$ cat config.mk
export PLATFORM = ihp-sg13g2
export DESIGN_NAME = load_store_unit
export DESIGN_NICKNAME = d
export VERILOG_FILES = /design/src/rtl/lsu_pkg.sv /design/src/rtl/lsu_lane_align.sv /design/src/rtl/load_store_unit.sv
export SDC_FILE = /design/constraint.sdc
export NUM_CORES = 1
export LEC_CHECK = 0
export BUFFER_PORTS_ARGS = -buffer_cell sg13g2_buf_2
export CORE_UTILIZATION = 60
export CTS_BUF_LIST = sg13g2_buf_8
export CTS_CLUSTER_DIAMETER = 50
export DETAILED_ROUTE_END_ITERATION = 8
export GPL_TIMING_DRIVEN = 0
export PLACE_DENSITY = 0.92
export SYNTH_ARGS = -nofsm -noshare
export SYNTH_HDL_FRONTEND = slang
export SYNTH_SLANG_ARGS = --single-unit
$ cat constraint.sdc
create_clock -name clk -period 5.58 [get_ports clk]
set_input_delay 0.279 -clock clk [delete_from_list [all_inputs] [get_ports clk]]
set_output_delay 0.279 -clock clk [all_outputs]
set_load 0.02 [all_outputs]
$ cat src/rtl/lsu_pkg.sv
// Shared constants for the load/store unit: RV32I funct3 size codes and FSM states.
package lsu_pkg;

    localparam int unsigned XLEN = 32;

    localparam logic [2:0] F3_B  = 3'b000;
    localparam logic [2:0] F3_H  = 3'b001;
    localparam logic [2:0] F3_W  = 3'b010;
    localparam logic [2:0] F3_BU = 3'b100;
    localparam logic [2:0] F3_HU = 3'b101;

    typedef enum logic [1:0] {
        ST_IDLE  = 2'd0,
        ST_LOAD  = 2'd1,
        ST_MERGE = 2'd2,
        ST_WRITE = 2'd3
    } lsu_state_t;

endpackage

$ cat src/rtl/lsu_lane_align.sv
// Combinational lane logic: load extraction/extension, sub-word store merge,
// and the illegal/misaligned check for an access.
module lsu_lane_align
    import lsu_pkg::*;
(
    input  logic [XLEN-1:0] word,
    input  logic [1:0]      offset,
    input  logic [2:0]      funct3,
    input  logic            is_store,
    input  logic [XLEN-1:0] sdata,
    output logic [XLEN-1:0] load_val_c,
    output logic [XLEN-1:0] merged_c,
    output logic            bad_c
);

    logic [4:0]  byte_sh;
    logic [4:0]  half_sh;
    logic [7:0]  lane_b;
    logic [15:0] lane_h;
    logic        legal;
    logic        misaligned;

    always_comb begin
        byte_sh = {offset, 3'b000};
        half_sh = {offset[1], 4'b0000};
        lane_b  = 8'(word >> byte_sh);
        lane_h  = 16'(word >> half_sh);

        load_val_c = word;
        unique case (funct3)
            F3_B:    load_val_c = {{24{lane_b[7]}}, lane_b};
            F3_H:    load_val_c = {{16{lane_h[15]}}, lane_h};
            F3_BU:   load_val_c = {24'h000000, lane_b};
            F3_HU:   load_val_c = {16'h0000, lane_h};
            default: load_val_c = word;
        endcase

        // Sub-word stores keep the untouched lanes from the word just read
        merged_c = sdata;
        unique case (funct3)
            F3_B:    merged_c = (word & ~(32'h0000_00FF << byte_sh))
                              | (XLEN'(sdata[7:0]) << byte_sh);
            F3_H:    merged_c = (word & ~(32'h0000_FFFF << half_sh))
                              | (XLEN'(sdata[15:0]) << half_sh);
            default: merged_c = sdata;
        endcase

        if (is_store) begin
            legal = (funct3 == F3_B) || (funct3 == F3_H) || (funct3 == F3_W);
        end else begin
            legal = (funct3 == F3_B) || (funct3 == F3_H) || (funct3 == F3_W)
                 || (funct3 == F3_BU) || (funct3 == F3_HU);
        end
        misaligned = ((funct3[1:0] == 2'b01) && offset[0])
                  || ((funct3[1:0] == 2'b10) && (offset != 2'b00));
        bad_c = !legal || misaligned;
    end

endmodule

$ cat src/rtl/load_store_unit.sv
// RV32I load/store initiator for a word-only data memory; sub-word stores
// are done as read-modify-write.
module load_store_unit
    import lsu_pkg::*;
#(
    parameter int unsigned N = 8
) (
    input  logic            clk,
    input  logic            rst,
    input  logic            req,
    input  logic            we,
    input  logic [2:0]      funct3,
    input  logic [N-1:0]    addr,
    input  logic [XLEN-1:0] wdata,
    output logic            ready,
    output logic            done,
    output logic            err,
    output logic [XLEN-1:0] rdata,
    output logic [N-1:0]    mem_A,
    output logic [XLEN-1:0] mem_WD,
    output logic            mem_WE,
    input  logic [XLEN-1:0] mem_RD
);

    lsu_state_t      state_q, state_d;
    logic [2:0]      funct3_q, funct3_d;
    logic [N-1:0]    addr_q, addr_d;
    logic [XLEN-1:0] wdata_q, wdata_d;
    logic [XLEN-1:0] merge_q, merge_d;
    logic [XLEN-1:0] rdata_q, rdata_d;
    logic            done_q, done_d;
    logic            err_q, err_d;

    logic            idle;
    logic [1:0]      al_off;
    logic [2:0]      al_f3;
    logic [XLEN-1:0] load_val_c;
    logic [XLEN-1:0] merged_c;
    logic            bad_c;

    assign idle = (state_q == ST_IDLE);

    // In IDLE the aligner judges the incoming request; otherwise the latched one
    assign al_off = idle ? addr[1:0] : addr_q[1:0];
    assign al_f3  = idle ? funct3    : funct3_q;

    lsu_lane_align u_align (
        .word       (mem_RD),
        .offset     (al_off),
        .funct3     (al_f3),
        .is_store   (we),
        .sdata      (wdata_q),
        .load_val_c (load_val_c),
        .merged_c   (merged_c),
        .bad_c      (bad_c)
    );

    always_comb begin
        state_d  = state_q;
        funct3_d = funct3_q;
        addr_d   = addr_q;
        wdata_d  = wdata_q;
        merge_d  = merge_q;
        rdata_d  = rdata_q;
        done_d   = 1'b0;
        err_d    = 1'b0;

        unique case (state_q)
            ST_IDLE: begin
                if (req) begin
                    funct3_d = funct3;
                    addr_d   = addr;
                    wdata_d  = wdata;
                    if (bad_c) begin
                        done_d = 1'b1;
                        err_d  = 1'b1;
                    end else if (!we) begin
                        state_d = ST_LOAD;
                    end else if (funct3 == F3_W) begin
                        merge_d = wdata;
                        state_d = ST_WRITE;
                    end else begin
                        state_d = ST_MERGE;
                    end
                end
            end
            ST_LOAD: begin
                rdata_d = load_val_c;
                done_d  = 1'b1;
                state_d = ST_IDLE;
            end
            ST_MERGE: begin
                merge_d = merged_c;
                state_d = ST_WRITE;
            end
            ST_WRITE: begin
                done_d  = 1'b1;
                state_d = ST_IDLE;
            end
            default: state_d = ST_IDLE;
        endcase
    end

    always_ff @(posedge clk or posedge rst) begin
        if (rst) begin
            state_q  <= ST_IDLE;
            funct3_q <= 3'b000;
            addr_q   <= '0;
            wdata_q  <= '0;
            merge_q  <= '0;
            rdata_q  <= '0;
            done_q   <= 1'b0;
            err_q    <= 1'b0;
        end else begin
            state_q  <= state_d;
            funct3_q <= funct3_d;
            addr_q   <= addr_d;
            wdata_q  <= wdata_d;
            merge_q  <= merge_d;
            rdata_q  <= rdata_d;
            done_q   <= done_d;
            err_q    <= err_d;
        end
    end

    // Write enable decodes the state flop so an async reset drops it at once
    assign ready  = idle;
    assign mem_WE = (state_q == ST_WRITE);
    assign done   = done_q;
    assign err    = err_q;
    assign rdata  = rdata_q;
    assign mem_A  = {addr_q[N-1:2], 2'b00};
    assign mem_WD = merge_q;

endmodule

$ cat ihp-sg13g2_excerpts/config.mk
# Some lines of ihp-sg13g2/config.mk
# The design's config.mk overrides what is set with ?=.
export DONT_USE_CELLS += \
sg13g2_lgcp_1 \
sg13g2_sighold \
sg13g2_slgcp_1 \
sg13g2_dfrbp_2
export MIN_ROUTING_LAYER    ?= Metal2
export MAX_ROUTING_LAYER    ?= Metal5
$ cat ihp-sg13g2_excerpts/tech.lef
# Some lines of ihp-sg13g2/lef/sg13g2_tech.lef
LAYER Metal2
  TYPE ROUTING ;
  DIRECTION VERTICAL ;
  PITCH 0.48 ;
  WIDTH 0.20 ;
END Metal2
LAYER Metal3
  TYPE ROUTING ;
  DIRECTION HORIZONTAL ;
  PITCH 0.42 ;
  WIDTH 0.20 ;
END Metal3
LAYER Metal4
  TYPE ROUTING ;
  DIRECTION VERTICAL ;
  PITCH 0.48 ;
  WIDTH 0.20 ;
END Metal4
LAYER Metal5
  TYPE ROUTING ;
  DIRECTION HORIZONTAL ;
  PITCH 0.42 ;
  WIDTH 0.20 ;
END Metal5
# Some lines of ihp-sg13g2/lef/sg13g2_stdcell.lef
SITE CoreSite
  CLASS CORE ;
  SIZE 0.48 BY 3.78 ;
END CoreSite
$ cat ihp-sg13g2_excerpts/setRC.tcl
# Some lines of ihp-sg13g2/setRC.tcl
# Resistance in kohm and capacitance in pF, per um of wire. Final timing uses extracted values instead.
set_layer_rc -layer Metal2 -resistance 2.53519E-03 -capacitance 1.69121E-04
set_layer_rc -layer Metal3 -resistance 1.54329E-03 -capacitance 1.82832E-04
set_layer_rc -layer Metal4 -resistance 6.31424E-04 -capacitance 1.66454E-04
set_layer_rc -layer Metal5 -resistance 6.84051E-04 -capacitance 8.57431E-05
set_wire_rc -signal -resistance 2.07259E-03 -capacitance 1.73072E-04
set_wire_rc -clock -resistance 2.48603E-03 -capacitance 1.44812E-04
$ cat ihp-sg13g2_excerpts/cells.lib
/* An excerpt, not the whole library; the values are those that the flow read. Cells: for some kinds
   of gate, the type with the most instances after synthesis of the first run. It also covers part
   of the worst setup path after synthesis of the first run. Some of that path's arcs have their
   delay table, with only the index points near the path's slews and loads. Where several tables fit
   an arc's edges, the slowest sets its delay; tables that set no delay on this path are left out.
   Everything else is left out. */
/* ihp-sg13g2/lib/sg13g2_stdcell_typ_1p20V_25C.lib */
library (sg13g2_stdcell_typ_1p20V_25C) {
  delay_model : table_lookup;
  capacitive_load_unit (1,pf);
  leakage_power_unit : "1pW";
  time_unit : "1ns";
  voltage_unit : "1V";
  input_threshold_pct_fall : 50;
  input_threshold_pct_rise : 50;
  nom_temperature : 25;
  nom_voltage : 1.2;
  output_threshold_pct_fall : 50;
  output_threshold_pct_rise : 50;
  slew_lower_threshold_pct_fall : 20;
  slew_lower_threshold_pct_rise : 20;
  slew_upper_threshold_pct_fall : 80;
  slew_upper_threshold_pct_rise : 80;
  operating_conditions (sg13g2_stdcell_typ_1p20V_25C) {
    process : 1;
    temperature : 25;
    voltage : 1.2;
  }
  lu_table_template (TIMING_DELAY_7x7ds1) {
    variable_1 : input_net_transition;
    variable_2 : total_output_net_capacitance;
  }
  cell (sg13g2_buf_16) {
    area : 45.36;
    pin (X) {
      direction : "output";
      function : "A";
      max_capacitance : 4.8;
      timing () {
        related_pin : "A";
        timing_sense : positive_unate;
        timing_type : combinational;
        cell_rise (TIMING_DELAY_7x7ds1) {
          index_1 ("0.0186, 0.0966, 0.174");
          index_2 ("0.001, 0.3744");
          values ( \
            "0.0559696, 0.129942", \
            "0.09361, 0.168776", \
            "0.118026, 0.195208" \
          );
        }
      }
    }
    pin (A) {
      direction : "input";
      capacitance : 0.0170499;
      rise_capacitance : 0.0173358;
      fall_capacitance : 0.016764;
    }
  }
  cell (sg13g2_dfrbpq_1) {
    area : 48.9888;
    cell_leakage_power : 510.516;
    pin (Q) {
      direction : "output";
      function : "IQ";
      max_capacitance : 0.3;
    }
    pin (CLK) {
      direction : "input";
      capacitance : 0.00276968;
      rise_capacitance : 0.00296935;
      fall_capacitance : 0.00253673;
    }
    pin (D) {
      direction : "input";
      capacitance : 0.00141962;
      rise_capacitance : 0.00140953;
      fall_capacitance : 0.00142972;
    }
    pin (RESET_B) {
      direction : "input";
      capacitance : 0.00508666;
      rise_capacitance : 0.00509659;
      fall_capacitance : 0.00507838;
    }
    ff (IQ,IQN) {
      clear : "RESET_B'";
      clocked_on : "CLK";
      next_state : "D";
    }
  }
  cell (sg13g2_inv_8) {
    area : 18.144;
    pin (Y) {
      direction : "output";
      function : "!(A)";
      max_capacitance : 2.4;
      timing () {
        related_pin : "A";
        timing_sense : negative_unate;
        timing_type : combinational;
        cell_rise (TIMING_DELAY_7x7ds1) {
          index_1 ("0.0186, 0.0966, 0.174");
          index_2 ("0.001, 0.1872");
          values ( \
            "0.0163317, 0.0846279", \
            "0.0300496, 0.127015", \
            "0.0366033, 0.160663" \
          );
        }
      }
    }
    pin (A) {
      direction : "input";
      capacitance : 0.0224507;
      rise_capacitance : 0.0228521;
      fall_capacitance : 0.0220493;
    }
  }
  cell (sg13g2_mux2_1) {
    area : 18.144;
    cell_leakage_power : 246.339;
    pin (X) {
      direction : "output";
      function : "(!S*A0)+(S*A1)";
      max_capacitance : 0.3;
    }
    pin (A0) {
      direction : "input";
      capacitance : 0.00278055;
      rise_capacitance : 0.00282301;
      fall_capacitance : 0.00273808;
    }
    pin (A1) {
      direction : "input";
      capacitance : 0.00288461;
      rise_capacitance : 0.0029269;
      fall_capacitance : 0.00284232;
    }
    pin (S) {
      direction : "input";
      capacitance : 0.00505031;
      rise_capacitance : 0.00509659;
      fall_capacitance : 0.00500403;
    }
  }
  cell (sg13g2_mux4_1) {
    area : 38.1024;
    pin (X) {
      direction : "output";
      function : "(A0*(!S0*!S1))+(A1*(S0*!S1))+(A2*(!S0*S1))+(A3*(S0*S1))";
      max_capacitance : 0.3;
      timing () {
        related_pin : "S0";
        timing_sense : positive_unate;
        timing_type : combinational;
        when : "(!A2 * A3 * S1)";
        cell_fall (TIMING_DELAY_7x7ds1) {
          index_1 ("0.0186, 0.0966");
          index_2 ("0.001, 0.0234");
          values ( \
            "0.147822, 0.228796", \
            "0.181903, 0.263095" \
          );
        }
      }
    }
    pin (A0) {
      direction : "input";
      capacitance : 0.0027824;
      rise_capacitance : 0.00282588;
      fall_capacitance : 0.00273892;
    }
    pin (A1) {
      direction : "input";
      capacitance : 0.00275974;
      rise_capacitance : 0.00280055;
      fall_capacitance : 0.00271894;
    }
    pin (A2) {
      direction : "input";
      capacitance : 0.00278105;
      rise_capacitance : 0.0028228;
      fall_capacitance : 0.0027393;
    }
    pin (A3) {
      direction : "input";
      capacitance : 0.00284281;
      rise_capacitance : 0.00288339;
      fall_capacitance : 0.00280222;
    }
    pin (S0) {
      direction : "input";
      capacitance : 0.00824878;
      rise_capacitance : 0.00983066;
      fall_capacitance : 0.0066669;
    }
    pin (S1) {
      direction : "input";
      capacitance : 0.00501805;
      rise_capacitance : 0.0050733;
      fall_capacitance : 0.0049628;
    }
  }
  cell (sg13g2_nand2_1) {
    area : 7.2576;
    cell_leakage_power : 81.2456;
    pin (Y) {
      direction : "output";
      function : "!(A*B)";
      max_capacitance : 0.3;
    }
    pin (A) {
      direction : "input";
      capacitance : 0.00288593;
      rise_capacitance : 0.00292764;
      fall_capacitance : 0.00284422;
    }
    pin (B) {
      direction : "input";
      capacitance : 0.00297812;
      rise_capacitance : 0.00309603;
      fall_capacitance : 0.0028602;
    }
  }
  cell (sg13g2_o21ai_1) {
    area : 9.072;
    cell_leakage_power : 126.64;
    pin (Y) {
      direction : "output";
      function : "!((A1+A2)*B1)";
      max_capacitance : 0.3;
      timing () {
        related_pin : "A2";
        timing_sense : negative_unate;
        timing_type : combinational;
        cell_rise (TIMING_DELAY_7x7ds1) {
          index_1 ("0.0186, 0.0966");
          index_2 ("0.001, 0.0234, 0.039");
          values ( \
            "0.0584838, 0.216364, 0.323736", \
            "0.0878974, 0.251992, 0.359716" \
          );
        }
      }
    }
    pin (A1) {
      direction : "input";
      capacitance : 0.00337155;
      rise_capacitance : 0.00346418;
      fall_capacitance : 0.00327892;
    }
    pin (A2) {
      direction : "input";
      capacitance : 0.0033406;
      rise_capacitance : 0.00352754;
      fall_capacitance : 0.00315366;
    }
    pin (B1) {
      direction : "input";
      capacitance : 0.00320963;
      rise_capacitance : 0.00329962;
      fall_capacitance : 0.00311964;
    }
  }
  cell (sg13g2_or2_2) {
    area : 10.8864;
    pin (X) {
      direction : "output";
      function : "(A+B)";
      max_capacitance : 0.6;
      timing () {
        related_pin : "A";
        timing_sense : positive_unate;
        timing_type : combinational;
        cell_fall (TIMING_DELAY_7x7ds1) {
          index_1 ("0.0186, 0.0966");
          index_2 ("0.001, 0.0468");
          values ( \
            "0.120569, 0.199018", \
            "0.151225, 0.230196" \
          );
        }
      }
    }
    pin (A) {
      direction : "input";
      capacitance : 0.00245609;
      rise_capacitance : 0.00244437;
      fall_capacitance : 0.00246782;
    }
    pin (B) {
      direction : "input";
      capacitance : 0.00228363;
      rise_capacitance : 0.00233603;
      fall_capacitance : 0.00223122;
    }
  }
}
# [After elaboration in Yosys (flattened, before gate mapping)]
# Cells that the tools add are included.
[classes] add_sub_neg=0 n_mul=0 n_div=0 order_cmp=0 n_eq_ne=14 shifts=6 mux=19 bitwise=6 n_reduce_logical=17
[ops] op="2-to-1 mux 32 bit" n=4
[ops] op="one-hot mux 32 bit (2 select lines)" n=2
[ops] op="one-hot mux 32 bit (4 select lines)" n=1
[ops] op="bitwise AND 32 bit" n=2
[ops] op="NOT 32 bit" n=2
[ops] op="OR 32 bit" n=2
[ops] op="left shift 16 x 5 -> 32 bit" n=1
[ops] op="left shift 16 x 5 -> 32 bit, first input constant" n=1
[ops] op="left shift 8 x 5 -> 32 bit" n=1
[ops] op="left shift 8 x 5 -> 32 bit, first input constant" n=1
[ops] op="right shift 32 x 5 -> 16 bit" n=1
[ops] op="right shift 32 x 5 -> 8 bit" n=1
[ops] op="2-to-1 mux 2 bit" n=4
[ops] op="equality test 2 bit, second input constant" n=3
[ops] op="equality test 3 x 2 -> 1 bit, second input constant" n=2
[ops] op="equality test 3 bit, second input constant" n=2
[ops] op="logical OR 1 bit" n=6
[ops] op="inequality test 2 bit, second input constant" n=3
[ops] op="one-hot mux 2 bit (3 select lines)" n=1
[ops] op="2-to-1 mux 1 bit" n=5
[ops] op="AND reduction 5 bit" n=1
[ops] op="equality test 2 x 1 -> 1 bit, second input constant" n=2
[ops] op="AND reduction 2 bit" n=2
[ops] op="nonzero test 2 bit" n=2
[ops] op="other kinds (9)" n=10
[totals] reg_bits=111 latchBits=0 ramBits=0 rom_bits=0 input_bits=79 out_inout_bits=76 elab_cells=70 memories=0

# [Depth between registers and ports, before layout]
# Gate-level depths: netlist of the first run.
[depth] ltp_word=13 ltp_mapped=12 mapped_depth_nobuf=7

# [Modules after synthesis]
# From an unflattened synthesis of the first run, not the netlist that was laid out.
[hier_totals] cells_unflattened=502 area_unflattened_um2=10850.3
[by_module_without_submodules] module="load_store_unit" n_inst=1 cells_each=297 area_each_um2=8513.2 seq_area_each_um2=5437.8
[by_module_without_submodules] module="lsu_lane_align" n_inst=1 cells_each=205 area_each_um2=2337.2 seq_area_each_um2=0.0

# [Worst setup path after synthesis of the first run]
# Ideal clock, no wire load.
[synth_path] path_kind="reg2reg" startpoint="register state_q[1]" endpoint="register rdata_q[16], in the netlist rdata[16]" setup_time_ps=125 t_arrival_ps=1357 required_ps=5455 slack_ps=4098 stages_incl_launch_ff=13 path_buffers=5 period_less_slack_ps=1482 path_cell_list="dfrbpq_1 buf_8 or2_2 buf_8 inv_8 buf_16 mux2_2 mux4_1 and2_2 o21ai_1 buf_4 buf_8 nand3_1"
[synth_via] elab_chain_len=4 word_cells_on_any_way=11 cone_classes="eq/ne: 4; shift: 2; mux: 3; reduce/logical: 2"
[synth_rtl] item="start: declaration" line="load_store_unit.sv:25" source="lsu_state_t state_q, state_d;"
[synth_rtl] item="start signal: assignment" line="load_store_unit.sv:115" source="state_q <= state_d;"
[synth_rtl] item="zero test 2 bit *" line="load_store_unit.sv:41" source="assign idle = (state_q == ST_IDLE);"
[synth_rtl] item="via ready" line="load_store_unit.sv:15" source="output logic ready,"
[synth_rtl] item="2-to-1 mux 2 bit / 2-to-1 mux 3 bit (equally long branches)" line="load_store_unit.sv:44, load_store_unit.sv:45"
[synth_rtl] item="right shift 32 x 5 -> 16 bit (tied with other cells)" line="lsu_lane_align.sv:27" source="lane_h = 16'(word >> half_sh);"
[synth_rtl] item="one-hot mux 32 bit (4 select lines) *" line="lsu_lane_align.sv:30" source="unique case (funct3)"
[synth_rtl] item="end signal: assignment" line="load_store_unit.sv:120" source="rdata_q <= rdata_d;"
[synth_rtl] item="end: declaration" line="load_store_unit.sv:30" source="logic [XLEN-1:0] rdata_q, rdata_d;"
# Mark *: on every way through the listed nets, which the timed path passes. The rest lies on a longest branch.
# A chain may end at the register's enable or synchronous reset.

# [Final worst setup path of the first run]
[layout_path] startpoint="register state_q[1]" endpoint="register merge_q[25], in the netlist mem_WD[25]"
[layout_via] elab_chain_len=12 word_cells_on_any_way=40 cone_classes="eq/ne: 11; shift: 4; mux: 5; bitwise: 6; reduce/logical: 14"
[layout_rtl] item="parallel branches: the longest is 12 deep, another holds left shift 16 x 5 -> 32 bit"
[layout_rtl] item="end signal: assignment" line="load_store_unit.sv:119" source="merge_q <= merge_d;"
[layout_rtl] item="end: declaration" line="load_store_unit.sv:29" source="logic [XLEN-1:0] merge_q, merge_d;"
# Several ways; the timed one is not identified.

# [Cells and area after synthesis of the first run, for the excerpt's cell types]
[synth_cell_usage] cell_type="dfrbpq_1" n=111 area_um2=5437.8
[synth_cell_usage] cell_type="mux2_1" n=66 area_um2=1197.5
[synth_cell_usage] cell_type="nand2_1" n=63 area_um2=457.2
[synth_cell_usage] cell_type="o21ai_1" n=61 area_um2=553.4
[synth_cell_usage] cell_type="buf_16" n=1 area_um2=45.4
[synth_cell_usage] cell_type="mux4_1" n=1 area_um2=38.1
[synth_cell_usage] cell_type="inv_8" n=1 area_um2=18.1
[synth_cell_usage] cell_type="or2_2" n=1 area_um2=10.9
[synth_cell_usage] cell_type="other types (26)" n=322 area_um2=3037.5
[synth_cell_usage] cell_type="all cells" n=627 area_um2=10795.9

# [Cell delays on the worst setup path before layout of the first run]
# Ideal clock, no wire load.
[synth_path_start] path_kind="reg2reg" launch_clk_at_ns=0.0000
[synth_path_arcs] cell_type="dfrbpq_1" pins="CLK to Q" edge_in_out="rise to fall" input_transition_ns=0.0000 fanout=1 load_cap_pF=0.0084 cell_delay_ns=0.1635 out_arrival_ns=0.1635
[synth_path_arcs] cell_type="buf_8" pins="A to X" edge_in_out="fall to fall" input_transition_ns=0.0358 fanout=6 load_cap_pF=0.0158 cell_delay_ns=0.0764 out_arrival_ns=0.2399
[synth_path_arcs] cell_type="or2_2" pins="A to X" edge_in_out="fall to fall" input_transition_ns=0.0221 fanout=1 load_cap_pF=0.0084 cell_delay_ns=0.1347 out_arrival_ns=0.3746
[synth_path_arcs] cell_type="buf_8" pins="A to X" edge_in_out="fall to fall" input_transition_ns=0.0412 fanout=7 load_cap_pF=0.0483 cell_delay_ns=0.0905 out_arrival_ns=0.4651
[synth_path_arcs] cell_type="inv_8" pins="A to Y" edge_in_out="fall to rise" input_transition_ns=0.0341 fanout=2 load_cap_pF=0.0224 cell_delay_ns=0.0276 out_arrival_ns=0.4927
[synth_path_arcs] cell_type="buf_16" pins="A to X" edge_in_out="rise to rise" input_transition_ns=0.0219 fanout=10 load_cap_pF=0.0562 cell_delay_ns=0.0685 out_arrival_ns=0.5612
[synth_path_arcs] cell_type="mux2_2" pins="S to X" edge_in_out="rise to fall" input_transition_ns=0.0280 fanout=3 load_cap_pF=0.0126 cell_delay_ns=0.1839 out_arrival_ns=0.7451
[synth_path_arcs] cell_type="mux4_1" pins="S0 to X" edge_in_out="fall to fall" input_transition_ns=0.0512 fanout=2 load_cap_pF=0.0054 cell_delay_ns=0.1778 out_arrival_ns=0.9230
[synth_path_arcs] cell_type="and2_2" pins="B to X" edge_in_out="fall to fall" input_transition_ns=0.0457 fanout=2 load_cap_pF=0.0086 cell_delay_ns=0.0991 out_arrival_ns=1.0221
[synth_path_arcs] cell_type="o21ai_1" pins="A2 to Y" edge_in_out="fall to rise" input_transition_ns=0.0300 fanout=1 load_cap_pF=0.0039 cell_delay_ns=0.0831 out_arrival_ns=1.1051
[synth_path_arcs] cell_type="buf_4" pins="A to X" edge_in_out="rise to rise" input_transition_ns=0.0763 fanout=7 load_cap_pF=0.0262 cell_delay_ns=0.1225 out_arrival_ns=1.2276
[synth_path_arcs] cell_type="buf_8" pins="A to X" edge_in_out="rise to rise" input_transition_ns=0.0450 fanout=10 load_cap_pF=0.0292 cell_delay_ns=0.0798 out_arrival_ns=1.3074
[synth_path_arcs] cell_type="nand3_1" pins="A to Y" edge_in_out="rise to fall" input_transition_ns=0.0291 fanout=1 load_cap_pF=0.0014 cell_delay_ns=0.0500 out_arrival_ns=1.3574
[synth_capture] t_arrival_ns=1.3574 required_ns=5.4551 slack_ns=4.0977

==> impl_results.md, run 1 <==
- Nets: around 930
- Req. time, crit path: between 5000 and 6000 ps
- Global-route wire length before repair: 44.0 mm
- Worst slack, placed: around 3600 ps
- Final hold violation count: 0
- Top-count cell post-synth: dfrbpq_1
- Worst Path Arrival: 2200 ps
- RSZ-0062 raised after global routing: no
- Run status: complete, but fails checks
- H-tree levels: 4
- CP max stage delay: 200 ps
- Drt drc: 0
- CTS tree: built
- Syn_area_per_cell: about 17 um^2
- CP cell instances: buf_8 > or2_2 > buf_8 > inv_8 > buf_16 > buf_1 > mux2_1 > a21o_1 > buf_2 > buf_1 > buf_2 > buf_1 > o21ai_1 > o21ai_1
- GPL Wtd Cong: 0.537
- Cell mode on critical path: buf_1
- Cell taking the most area after synthesis: dfrbpq_1
- Hold Path Class: input port to flip-flop
- Reg2Reg Depth: 14
- Power Density: between 200 and 300 nW/um^2
- # hold bufs at CTS: 0
- Synth top area cells: dfrbpq_1, mux2_1, o21ai_1, a22oi_1, nand2_1
- Iter 0 DRT Violations: around 660
- Yosys reg bits: roughly 110
- LEAKAGE: between 400 and 500 nW
- Vias in the first global route: just under 6,000
- Proportion of layout cells with a drive suffix above 1: a little under a quarter
- Clock skew: ~16 ps
- Dominant synthesized flop cell: dfrbpq_1
- Area growth syn-to-layout: 19.8%
- DP HPWL: 23.8 mm
- Post_cts resized: 0
- # setup viols final: 0
- Wire length per cell: about 35 um
- Buffer count from post-CTS setup fixing: 0
- Die area: about 29,000 um^2
- Internal power of the cells: around 2.5 mW
- CP Launch Type: flip-flop
- # port buffers: 148
- Clock power frac: roughly 11%
- TAP cells: 0
- Sequential group share of total power: a little under half
- Setup TNS: 0 ps
- Placeable Area: approximately 18,000 um^2
- Sequential-to-total area share from yosys stat: approximately 50%
- Fill cell total of the finished layout: 723
- Via count: approximately 6,100
- # IOs: 155
- VDD IR max: between 0.004 and 0.005 V
- CTS clk-pin slew, worst paths: 30 ps
- Relative slew slack: a little under 90%
- Antenna diodes: 0
- Synth warn: 1
- Antenna violations before repair: 0
- Clock Sinks: roughly 110
- Via density: between 7 and 8
- Number of library cell types mapped by synthesis: 34
- Die H: 169 um
- Total GRT Usage: ~14%
- Slowest CP cell: mux2_1
- Max FO, Critical Path: 8
- Syn Inst Count: ~630
- Total Wirelength: roughly 30 mm
- Crit path kind: flip-flop to flip-flop
- TritonCTS buffer count: 17
- Hold depth: 2
- Mapped Area: 10,800 um^2
- Grt ovf: 0
- Slew Limit Fails: 0
- Tcrit/Tclk final: a little under two fifths
- Clock Path Buffers: 2
- First-pass iteration count of the detailed router: 5
- Failing checks: max-fanout violations
- Final min period: around 2100 ps
- Top cells by count, synth: dfrbpq_1, mux2_1, nand2_1
- Initial Utilization: approximately three fifths
- Max-fanout violation count: 1
- Combinational power share: between 40% and 50%
- NetSw: 1.23 mW
- Antenna-violating nets left: 0
- Worst-Margin Slew: approximately 300 ps
- Largest net degree at the start of global routing: 17
- Worst setup margin: approximately 3500 ps
- Std cell rows: 35
- Worst skew pair latency: 240 ps
- Crit end category: flip-flop
- Max Cap Violations: 0
- Clock Tree Root: buf_8
- Fmax: about 470 MHz
- Sw Ratio: between 30 and 40%
- Die X: around 170 um
- Top-area cell type share of the netlist area: roughly half
-- flip-flops by register name (all words and copies together), names as in the netlist --
name      count
done          1
funct3_q      3
err           1
state_q       2
mem_WD       32
rdata        32
wdata_q      32
addr_q        8
-- worst paths after layout --
path	startpoint	to	slack, ps
worst min register to register	mem_WD[5]$_DFFE_PP0P_	mem_WD[5]$_DFFE_PP0P_	290
worst min-delay path	addr[2]	addr_q[2]$_DFFE_PP0P_	240
min in group asynchronous	rst	wdata_q[16]$_DFFE_PP0P_	620
worst max-delay path	state_q[1]$_DFFE_PP0P_	mem_WD[25]$_DFFE_PP0P_	3470
worst max register to register	state_q[1]$_DFFE_PP0P_	mem_WD[25]$_DFFE_PP0P_	3470
max in group asynchronous	rst	mem_WD[22]$_DFFE_PP0P_	4400
-- cell usage in the layout (no fill, tap or decap), drive strengths merged --
master / instances
a221oi: 25
dfrbpq: 111
a21oi: 24
mux4: 1
and3: 1
nor2b: 13
mux2: 67
nor2: 23
nand3b: 2
nand4: 2
nand2: 63
nor3: 3
tielo: 2
nand3: 40
and4: 1
nor4: 4
a22oi: 43
o21ai: 61
buf: 281
and2: 12
or2: 2
a21o: 14
nand2b: 10
inv: 41
-- worst max-delay path, delay by kind of cell, from the launching register on --
kind | cells | cell delay, ps
AOI/OAI and AO/OA | 3 | 360
DFF | 1 | 180
buffers and inverters | 9 | 1070
and+or+nand+nor | 1 | 140
muxes | 1 | 200
-- routing by layer --
metal / track usage (%) / wire length, um
Metal2: 35.6 / 14100
Metal3: 19.9 / 12100
Metal4: 1.90 / 3240
Metal5: 0 / 143
-- cell families after synthesis --
kind of cell / count (synthesis) / share of synthesized area [%]
compound gates: 167 / 16.5
buf+inv: 104 / 7.68
flops: 111 / 50.4
mux: 68 / 11.6
other cells: 1 / 0.0672
simple gates: 176 / 13.7
-- metrics by stage --
stage | util, % | instance area (um^2) | std cells | power [mW] | hold WS [ps]
floorplan | - | 10800 | 628 | 2.68 | 273
global placement | 68.8 | 12100 | 776 | 3.12 | 275
detailed placement | 70.9 | 12500 | 828 | 3.24 | 278
CTS | 73.2 | 12900 | 846 | 3.66 | 230
global route | 73.2 | 12900 | 846 | 3.84 | 210
finish | 73.2 | 12900 | 846 | 3.69 | 244
-- power groups by stage --
| stage | Clock (mW) | Combinational (mW) | Sequential, mW |
|---|---|---|---|
| after floorplan | 0 | 0.837 | 1.85 |
| after global placement | 0 | 1.35 | 1.76 |
| after detailed placement | 0 | 1.46 | 1.77 |
| after CTS | 0.411 | 1.48 | 1.76 |
| after global routing | 0.438 | 1.61 | 1.79 |
| final | 0.410 | 1.51 | 1.77 |
-- layout make-up --
type	count	area (um^2)	share of cell area (%)
Timing Repair Buffer	200	1720	13.3
Inverter	40	230	1.78
Sequential cell	111	5440	42.1
Tie cell	2	14.5	0.112
Clock inverter	1	5.44	0.0421
Buffer	64	599	4.63
Multi-Input combinational cell	411	4520	35.0
Clock buffer	17	401	3.10
Note: power is estimated with default switching activity, not from simulation.
==> run 2: changes to the inputs <==
--- a/config.mk
+++ b/config.mk
@@ -5,13 +5,14 @@
 export SDC_FILE = /design/constraint.sdc
 export NUM_CORES = 1
 export LEC_CHECK = 0
+export ABC_AREA = 1
 export BUFFER_PORTS_ARGS = -buffer_cell sg13g2_buf_2
-export CORE_UTILIZATION = 60
+export CORE_UTILIZATION = 52
 export CTS_BUF_LIST = sg13g2_buf_8
 export CTS_CLUSTER_DIAMETER = 50
 export DETAILED_ROUTE_END_ITERATION = 8
 export GPL_TIMING_DRIVEN = 0
-export PLACE_DENSITY = 0.92
+export PLACE_DENSITY = 0.83
 export SYNTH_ARGS = -nofsm -noshare
 export SYNTH_HDL_FRONTEND = slang
 export SYNTH_SLANG_ARGS = --single-unit
==> constraint.sdc (replaced) <==
create_clock -name clk -period 1.9 [get_ports clk]
set_input_delay 0.095 -clock clk [delete_from_list [all_inputs] [get_ports clk]]
set_output_delay 0.095 -clock clk [all_outputs]
set_load 0.02 [all_outputs]
==> run 2 against run 1 <==
Compared with the run above:
- the run still ends with max-fanout violations unresolved
- sequential power rose to 2.9 times the previous value
- via count rose by 15%
- clock skew rose by 1.6 ps
- cell area rose by 13%
- synthesized area rose by 12%
- highest routed layer unchanged
- global-route usage fell by 1.5 points
- largest cell class is now multi-input gates
- critical path depth rose by 2
- maximum frequency rose by 17%
- sequential cell count did not move
==> impl_results.md, run 2 <==
- Run status: complete, but fails checks
- Failing checks: max-fanout violations
- Tot Pwr: 11.6 mW (+220%)
- Total Wirelength: 32.8 mm (+11%)
- H-tree levels: 4 (unchanged)
- Worst setup margin: 94.9 ps (-3380 ps)
- Non-filler cells, final: 1,143 (+35%)
- Vias in the first global route: 6,983 (+18%)
- TAP cells: 0 (unchanged)
- CP Buf/Inv Count: 8 (-1)
- Die H: 188 um (+11%)
- CP max stage delay: 210 ps (about the same)
- Antenna-violating nets left: 0 (unchanged)
- Most common cell after layout, fill and taps aside: nand2_1
- Top cells by count, synth: nand2_1, dfrbpq_1, nor2_1
- # setup viols final: 0 (unchanged)
- Worst Path Arrival: 1930 ps (-270 ps)
- Max FO, Critical Path: 8 (unchanged)
- Placeable Area: 22,400 um^2 (+27%)
- Total GRT Usage: 12.3% (-1.5 points)
- Dominant synthesized flop cell: dfrbpq_1
- Slowest CP cell: dfrbpq_2
- Wire length per cell: 28.7 um (-18%)
- Metal2 Wirelength: 14.8 mm (+5.3%)
- Top-area cell type share of the netlist area: 44.9% (-5.4 points)
- DR WL Metal4: 2.43 mm (-25%)
- Delay-heaviest family, CP: buffers and inverters
- Most frequent cells in the layout: nand2_1, buf_2, dfrbpq_1
- Metal3 WL: 15.4 mm (+28%)
- Clock Tree Root: buf_8
- Antenna diodes: 0 (unchanged)
- Syn_area_per_cell: 13.6 um^2 (-21%)
- Yosys reg bits: 111 (unchanged)
- # port buffers: 152 (+2.7%)
- Die X: 188 um (+11%)
- First-pass iteration count of the detailed router: 5 (unchanged)
- TritonCTS buffer count: 17 (unchanged)
- Area growth syn-to-layout: 21.2%
- Die area: 35,200 um^2 (+23%)
- DP HPWL: 26.7 mm (+12%)
- Synth warn: 1 (unchanged)
- Crit path kind: flip-flop to flip-flop
- Worst slack, placed: -514 ps (-4070 ps)
- Std cell rows: 39 (+11%)
- Initial Utilization: 53.9% (-7.2 points)
- LEAKAGE: 569 nW (+42%)
- Worst-Margin Slew: 284 ps (-22.0 ps)
- Top-count cell post-synth: nand2_1
- Fmax: 554 MHz (+17%)
- Clock Path Buffers: 2 (unchanged)
- Slew Limit Fails: 0 (unchanged)
- Cell mode on critical path: nand2_2
- Grt ovf: 0 (unchanged)
- Final hold violation count: 0 (unchanged)
- Largest net degree at the start of global routing: 17 (unchanged)
- GPL Wtd Cong: 0.561 (+4.6%)
- VDD IR max: 0.0135 V (+200%)
- Max-fanout violation count: 1 (unchanged)
- Req. time, crit path: 2030 ps (-3650 ps)
- Relative slew slack: 88.7% (+0.88 points)
- Hold Path Class: input port to flip-flop
- Cell taking the most area after synthesis: dfrbpq_1
- Max Cap Violations: 0 (unchanged)
- Crit end category: flip-flop
- Synth top area cells: dfrbpq_1, nand2_1, nor2_1, a21oi_1, o21ai_1
- CP cell instances: nor2_2 > buf_8 > buf_4 > o21ai_1 > buf_1 > nand2_2 > nor2_2 > inv_1 > nand4_1 > buf_8 > buf_4 > nand2_2 > buf_8 > buf_4 > nand2_2 > nand2_2
- Via count: 6,990 (+15%)
- Iter 0 DRT Violations: 602 (-8.9%)
- Number of placed instances, taps included: 1,106 (+34%)
- CTS clk-pin slew, worst paths: 30 ps (about the same)
- Power Density: 794 nW/um^2 (+180%)
- CTS tree: built
- Clock Sinks: 111 (unchanged)
- Global-route wire length before repair: 49.3 mm (+12%)
- Worst skew pair latency: 250 ps (about the same)
- Sequential-to-total area share from yosys stat: 44.9% (-5.4 points)
- Final min period: 1810 ps (-302 ps)
- Nets: 1,223 (+32%)
- Via density: 6.12 (-15%)
- # IOs: 155 (unchanged)
- Mapped Area: 12,100 um^2 (+12%)
- Drt drc: 0 (unchanged)
- Proportion of layout cells with a drive suffix above 1: 24.2% (+1.3 points)
- Syn Inst Count: 887 (+41%)
- Clock skew: 17.5 ps (+1.65 ps)
- Antenna violations before repair: 0 (unchanged)
- Tcrit/Tclk final: 95.0% (+57 points)
- CP Launch Type: flip-flop
- Number of library cell types mapped by synthesis: 27 (-21%)
[run 2: cell count changes after synthesis, sizes merged, moves of 12 or more]
| cell | previous run | this run |
|---|---|---|
| a21o | 14 | 2 |
| nand2 | 63 | 254 |
| inv | 40 | 77 |
| a22oi | 43 | 19 |
| nor2 | 23 | 113 |
| a221oi | 25 | 7 |
| mux2 | 67 | 17 |
| a21oi | 24 | 74 |
| nand3 | 40 | 57 |
[run 2: cells by family (layout without fill, tap and decap cells)]
kind of cell,after synthesis,in the layout,share of synthesized area (%)
other,1,2,0.0600
flip-flops,111,111,44.9
multiplexers,17,17,2.55
AO/OA/AOI/OAI,167,167,13.3
buffers and inverters,135,390,8.94
AND/OR/NAND/NOR,456,456,30.2
[run 2: what timing repair did]
action                                  CTS  global route
endpoints found under the setup margin   40            38
gates resized for setup                  19            15
hold endpoints to repair                  0             4
hold buffers                              0             4
pin swaps                                 3             3
setup buffers                             8             7
gates cloned                              0             0
[run 2: area by class of cell]
class | count | area [um^2]
repair buffers | 237 | 2120
multi-input cells | 640 | 5600
clock inverters | 1 | 5.44
fillers | 1195 | 7770
flip-flops and latches | 111 | 5440
inverters | 77 | 441
plain buffers | 58 | 642
clock buffers | 17 | 401
tie cells | 2 | 14.5
[run 2: worst min-delay path, delay by kind of cell]
kind	cells	cell delay [ps]
AO/OA/AOI/OAI	1	30
buffers and inverters	1	60
AND/OR/NAND/NOR	1	30
[run 2: path summary, 6_finish.rpt]
check                                       startpoint                      to  slack (ps)  cells past startpoint
worst min-delay path                          wdata[7]  wdata_q[7]$_DFFE_PP0P_          40                      3
max in group asynchronous                          rst   rdata[21]$_DFFE_PP0P_        1050                      5
worst max register to register  state_q[0]$_DFFE_PP0P_  mem_WD[25]$_DFFE_PP0P_          90                     16
worst min register to register  mem_WD[11]$_DFFE_PP0P_  mem_WD[11]$_DFFE_PP0P_         290                      2
worst max-delay path            state_q[0]$_DFFE_PP0P_  mem_WD[25]$_DFFE_PP0P_          90                     16
min in group asynchronous                          rst    rdata[7]$_DFFE_PP0P_         300                      3
[run 2: stage by stage]
stage	util [%]	hold slack [ps]	cell area, um^2	setup TNS [ps]
after floorplan	-	209	12100	0
after global placement	60.1	276	13500	0
after detailed placement	62.3	282	14000	-10750
after CTS	64.6	28.6	14500	0
after global routing	65.4	5.12	14700	-3.09
final	65.4	40.0	14700	0
[run 2: where the power goes]
part | internal [mW] | switching (mW) | total, mW
clock | 0.654 | 0.541 | 1.20
sequential | 4.71 | 0.404 | 5.11
combinational | 2.03 | 3.30 | 5.33
[run 2: routing by layer]
layer,share of wire (%),track usage [%],vias up
Metal2,45,29.1,3138
Metal3,47,20.7,383
Metal1,-,-,3454
Metal5,0.27,0,-
Metal4,7.4,0.352,15
==> run 3: changes to the inputs <==
--- a/config.mk
+++ b/config.mk
@@ -7,12 +7,12 @@
 export LEC_CHECK = 0
 export ABC_AREA = 1
 export BUFFER_PORTS_ARGS = -buffer_cell sg13g2_buf_2
-export CORE_UTILIZATION = 52
+export CORE_UTILIZATION = 40
 export CTS_BUF_LIST = sg13g2_buf_8
 export CTS_CLUSTER_DIAMETER = 50
 export DETAILED_ROUTE_END_ITERATION = 8
 export GPL_TIMING_DRIVEN = 0
-export PLACE_DENSITY = 0.83
+export PLACE_DENSITY = 0.67
 export SYNTH_ARGS = -nofsm -noshare
 export SYNTH_HDL_FRONTEND = slang
 export SYNTH_SLANG_ARGS = --single-unit
==> run 3 against run 2 <==
Compared with the run above:
- the flow still finishes with violations (max-fanout violations)
- critical path depth down 1
- global-route usage down 1.7 points
- combinational power grew 4.3%
- cell area grew 1.5%
- core utilization shrank 15 points
- critical path type unchanged
- highest routed layer unchanged
==> impl_results.md, run 3 (synthesis gave the netlist of run 2 again) <==
- Run status: complete, but fails checks
- Failing checks: max-fanout violations
- Relative slew slack: 89.4% (+0.72 points)
- Worst Path Arrival: 1900 ps (-30 ps)
- Area after DPL: 14,000 um^2 (about the same)
- Internal power of the cells: 7.54 mW (+2.0%)
- Initial Utilization: 41.1% (-13 points)
- Max FO, Critical Path: 8 (unchanged)
- Power Density: 798 nW/um^2 (+0.50%)
- Sw Ratio: 36.5% (about the same)
- Via count: 7,079 (+1.3%)
- Via density: 6.16 (+0.66%)
- Iter 0 DRT Violations: 508 (-16%)
- Crit end category: flip-flop
- Proportion of layout cells with a drive suffix above 1: 25.5% (+1.2 points)
- Worst skew pair latency: 250 ps (about the same)
- VDD IR max: 0.0199 V (+47%)
- TAP cells: 0 (unchanged)
- Clock Path Buffers: 2 (unchanged)
- Total Wirelength: 35.2 mm (+7.4%)
- Std cell rows: 45 (+15%)
- CTS tree: built
- Combinational power share: 46.8% (+1.0 points)
- Post-route cell area: 14,900 um^2 (+1.5%)
- Max Cap Violations: 0 (unchanged)
- Die H: 209 um (+11%)
- Sequential group share of total power: 43.0% (-0.9 points)
- Hold Crit Start: addr[6]
- DR WL Metal4: 1.95 mm (-20%)
- Nets: 1,230 (+0.57%)
- # IOs: 155 (unchanged)
- LEAKAGE: 986 nW (+73%)
- Hold Path Class: input port to flip-flop
- Most frequent cells in the layout: nand2_1, buf_2, dfrbpq_1
- Clock Sinks: 111 (unchanged)
- Internal reg-to-reg setup slack: 130 ps (+30 ps)
- Die area: 43,600 um^2 (+24%)
- Metal3 WL: 17.0 mm (+10%)
- Clock skew: 12.3 ps (-5.17 ps)
- First-pass iteration count of the detailed router: 6 (+1)
- Clock Tree Root: buf_8
- Antenna violations before repair: 0 (unchanged)
- Slew Limit Fails: 0 (unchanged)
- Req. time, crit path: 2030 ps (about the same)
- Global-route wire length before repair: 52.0 mm (+5.7%)
- Final min period: 1770 ps (-31.5 ps)
- H-tree levels: 4 (unchanged)
- GPL Wtd Cong: 0.576 (+2.6%)
- NetSw: 4.33 mW (+2.0%)
- Final hold violation count: 0 (unchanged)
- Metal2 Wirelength: 16.2 mm (+9.3%)
- Fmax: 564 MHz (+1.8%)
- Fill cell total of the finished layout: 1,804 (+51%)
- Most common cell after layout, fill and taps aside: nand2_1
- Vias in the first global route: 7,162 (+2.6%)
- Clock power frac: 10.2% (about the same)
- CTS clk-pin slew, worst paths: 30 ps (about the same)
- Grt ovf: 0 (unchanged)
- DP HPWL: 28.6 mm (+7.4%)
- Reg2reg end: mem_WD[19]$_DFFE_PP0P_
- # setup viols final: 0 (unchanged)
- Tot Pwr: 11.9 mW (+2.0%)
- Hold endpoint: addr_q[6]$_DFFE_PP0P_
- Crit path kind: flip-flop to flip-flop
- Max-fanout violation count: 1 (unchanged)
- CP Launch Type: flip-flop
- Antenna diodes: 0 (unchanged)
- Placeable Area: 29,500 um^2 (+31%)
- Wire length per cell: 30.6 um (+6.7%)
- Antenna-violating nets left: 0 (unchanged)
- Tcrit/Tclk final: 93.4% (-1.7 points)
- Die X: 209 um (+11%)
- Total GRT Usage: 10.6% (-1.7 points)
- Drt drc: 0 (unchanged)
- # port buffers: 152 (unchanged)
- Largest net degree at the start of global routing: 17 (unchanged)
- Area growth syn-to-layout: 23.0%
- Hold depth: 2 (-1)
- TritonCTS buffer count: 17 (unchanged)
- Reg2Reg Depth: 15 (-1)
- FF-to-FF Start: state_q[0]$_DFFE_PP0P_
- Worst-Margin Slew: 266 ps (-18.1 ps)
-- run 3: changes by cell type in the layout (fill, tap and decap cells not counted), sizes merged --
| cell | previous run | this run |
|---|---|---|
| dlygate4sd3 | 4 | 0 |
| buf | 308 | 319 |
-- run 3: worst max-delay path by stage --
| stage | slack (ps) | startpoint | cells past startpoint | endpoint |
|---|---|---|---|---|
| floorplan | 480 | state_q[0]$_DFFE_PP0P_ | 12 | mem_WD[19]$_DFFE_PP0P_ |
| global placement | 90 | rst | 2 | rdata[24]$_DFFE_PP0P_ |
| detailed placement | -570 | state_q[0]$_DFFE_PP0P_ | 16 | mem_WD[30]$_DFFE_PP0P_ |
| CTS | 1 | state_q[0]$_DFFE_PP0P_ | 16 | mem_WD[12]$_DFFE_PP0P_ |
| global route | -10 | state_q[0]$_DFFE_PP0P_ | 16 | mem_WD[16]$_DFFE_PP0P_ |
| finish | 130 | state_q[0]$_DFFE_PP0P_ | 15 | mem_WD[19]$_DFFE_PP0P_ |
-- run 3: power by group through the flow --
stage,clock [mW],sequential [mW],combinational [mW]
floorplan,0,5.40,2.92
global placement,0,5.11,4.83
detailed placement,0,5.13,5.11
CTS,1.25,5.11,5.23
global route,1.33,5.19,6.06
finish,1.21,5.10,5.56
-- run 3: cell type report --
| class | count | area [um^2] | area share, % |
|---|---|---|---|
| Multi-Input combinational cell | 640 | 5610 | 37.7 |
| Sequential cell | 111 | 5440 | 36.6 |
| Timing Repair Buffer | 244 | 2330 | 15.6 |
| Buffer | 58 | 642 | 4.31 |
| Inverter | 77 | 445 | 2.99 |
| Clock buffer | 17 | 401 | 2.69 |
| Tie cell | 2 | 14.5 | 0.0975 |
| Clock inverter | 1 | 5.44 | 0.0366 |
-- run 3: repair_timing --
| action | 4_1_cts | 5_1_grt |
|---|---|---|
| cloned | 0 | 0 |
| hold buffers | 0 | 0 |
| endpoints found under the setup margin | 40 | 46 |
| hold endpoints to repair | 0 | 0 |
| pin swaps | 3 | 5 |
| gates resized for setup | 22 | 42 |
| setup buffers | 9 | 16 |
-- run 3: per-stage QoR --
step           cells  TNS (ps)  utilization (%)  setup slack [ps]  hold slack, ps
2_1_floorplan    888         0                -               480             209
3_3_place_gp    1040         0             45.8              92.0             277
3_5_place_dp    1107    -12140             47.4              -569             280
4_1_cts         1134         0             49.3              1.17            21.7
5_1_grt         1150     -12.7             50.5             -12.7            10.1
6_report        1150         0             50.5               126            49.5
-- run 3: layer usage --
metal	part of all wire [%]	track usage, %
Metal2	46	24.9
Metal3	48	18.0
Metal4	5.5	0.271
Metal5	0.11	0
-- run 3: critical path: stages (launching register included) --
cell	delay [ps]
dfrbpq_2	200
nor2_2	110
buf_1	110
buf_1	80
nand2_1	80
nand2_2	90
buf_4	120
buf_4	120
nand2_2	80
buf_2	120
buf_2	130
nor3_1	150
nor2_1	70
a21oi_1	100
nand2_2	70
nand2_2	30
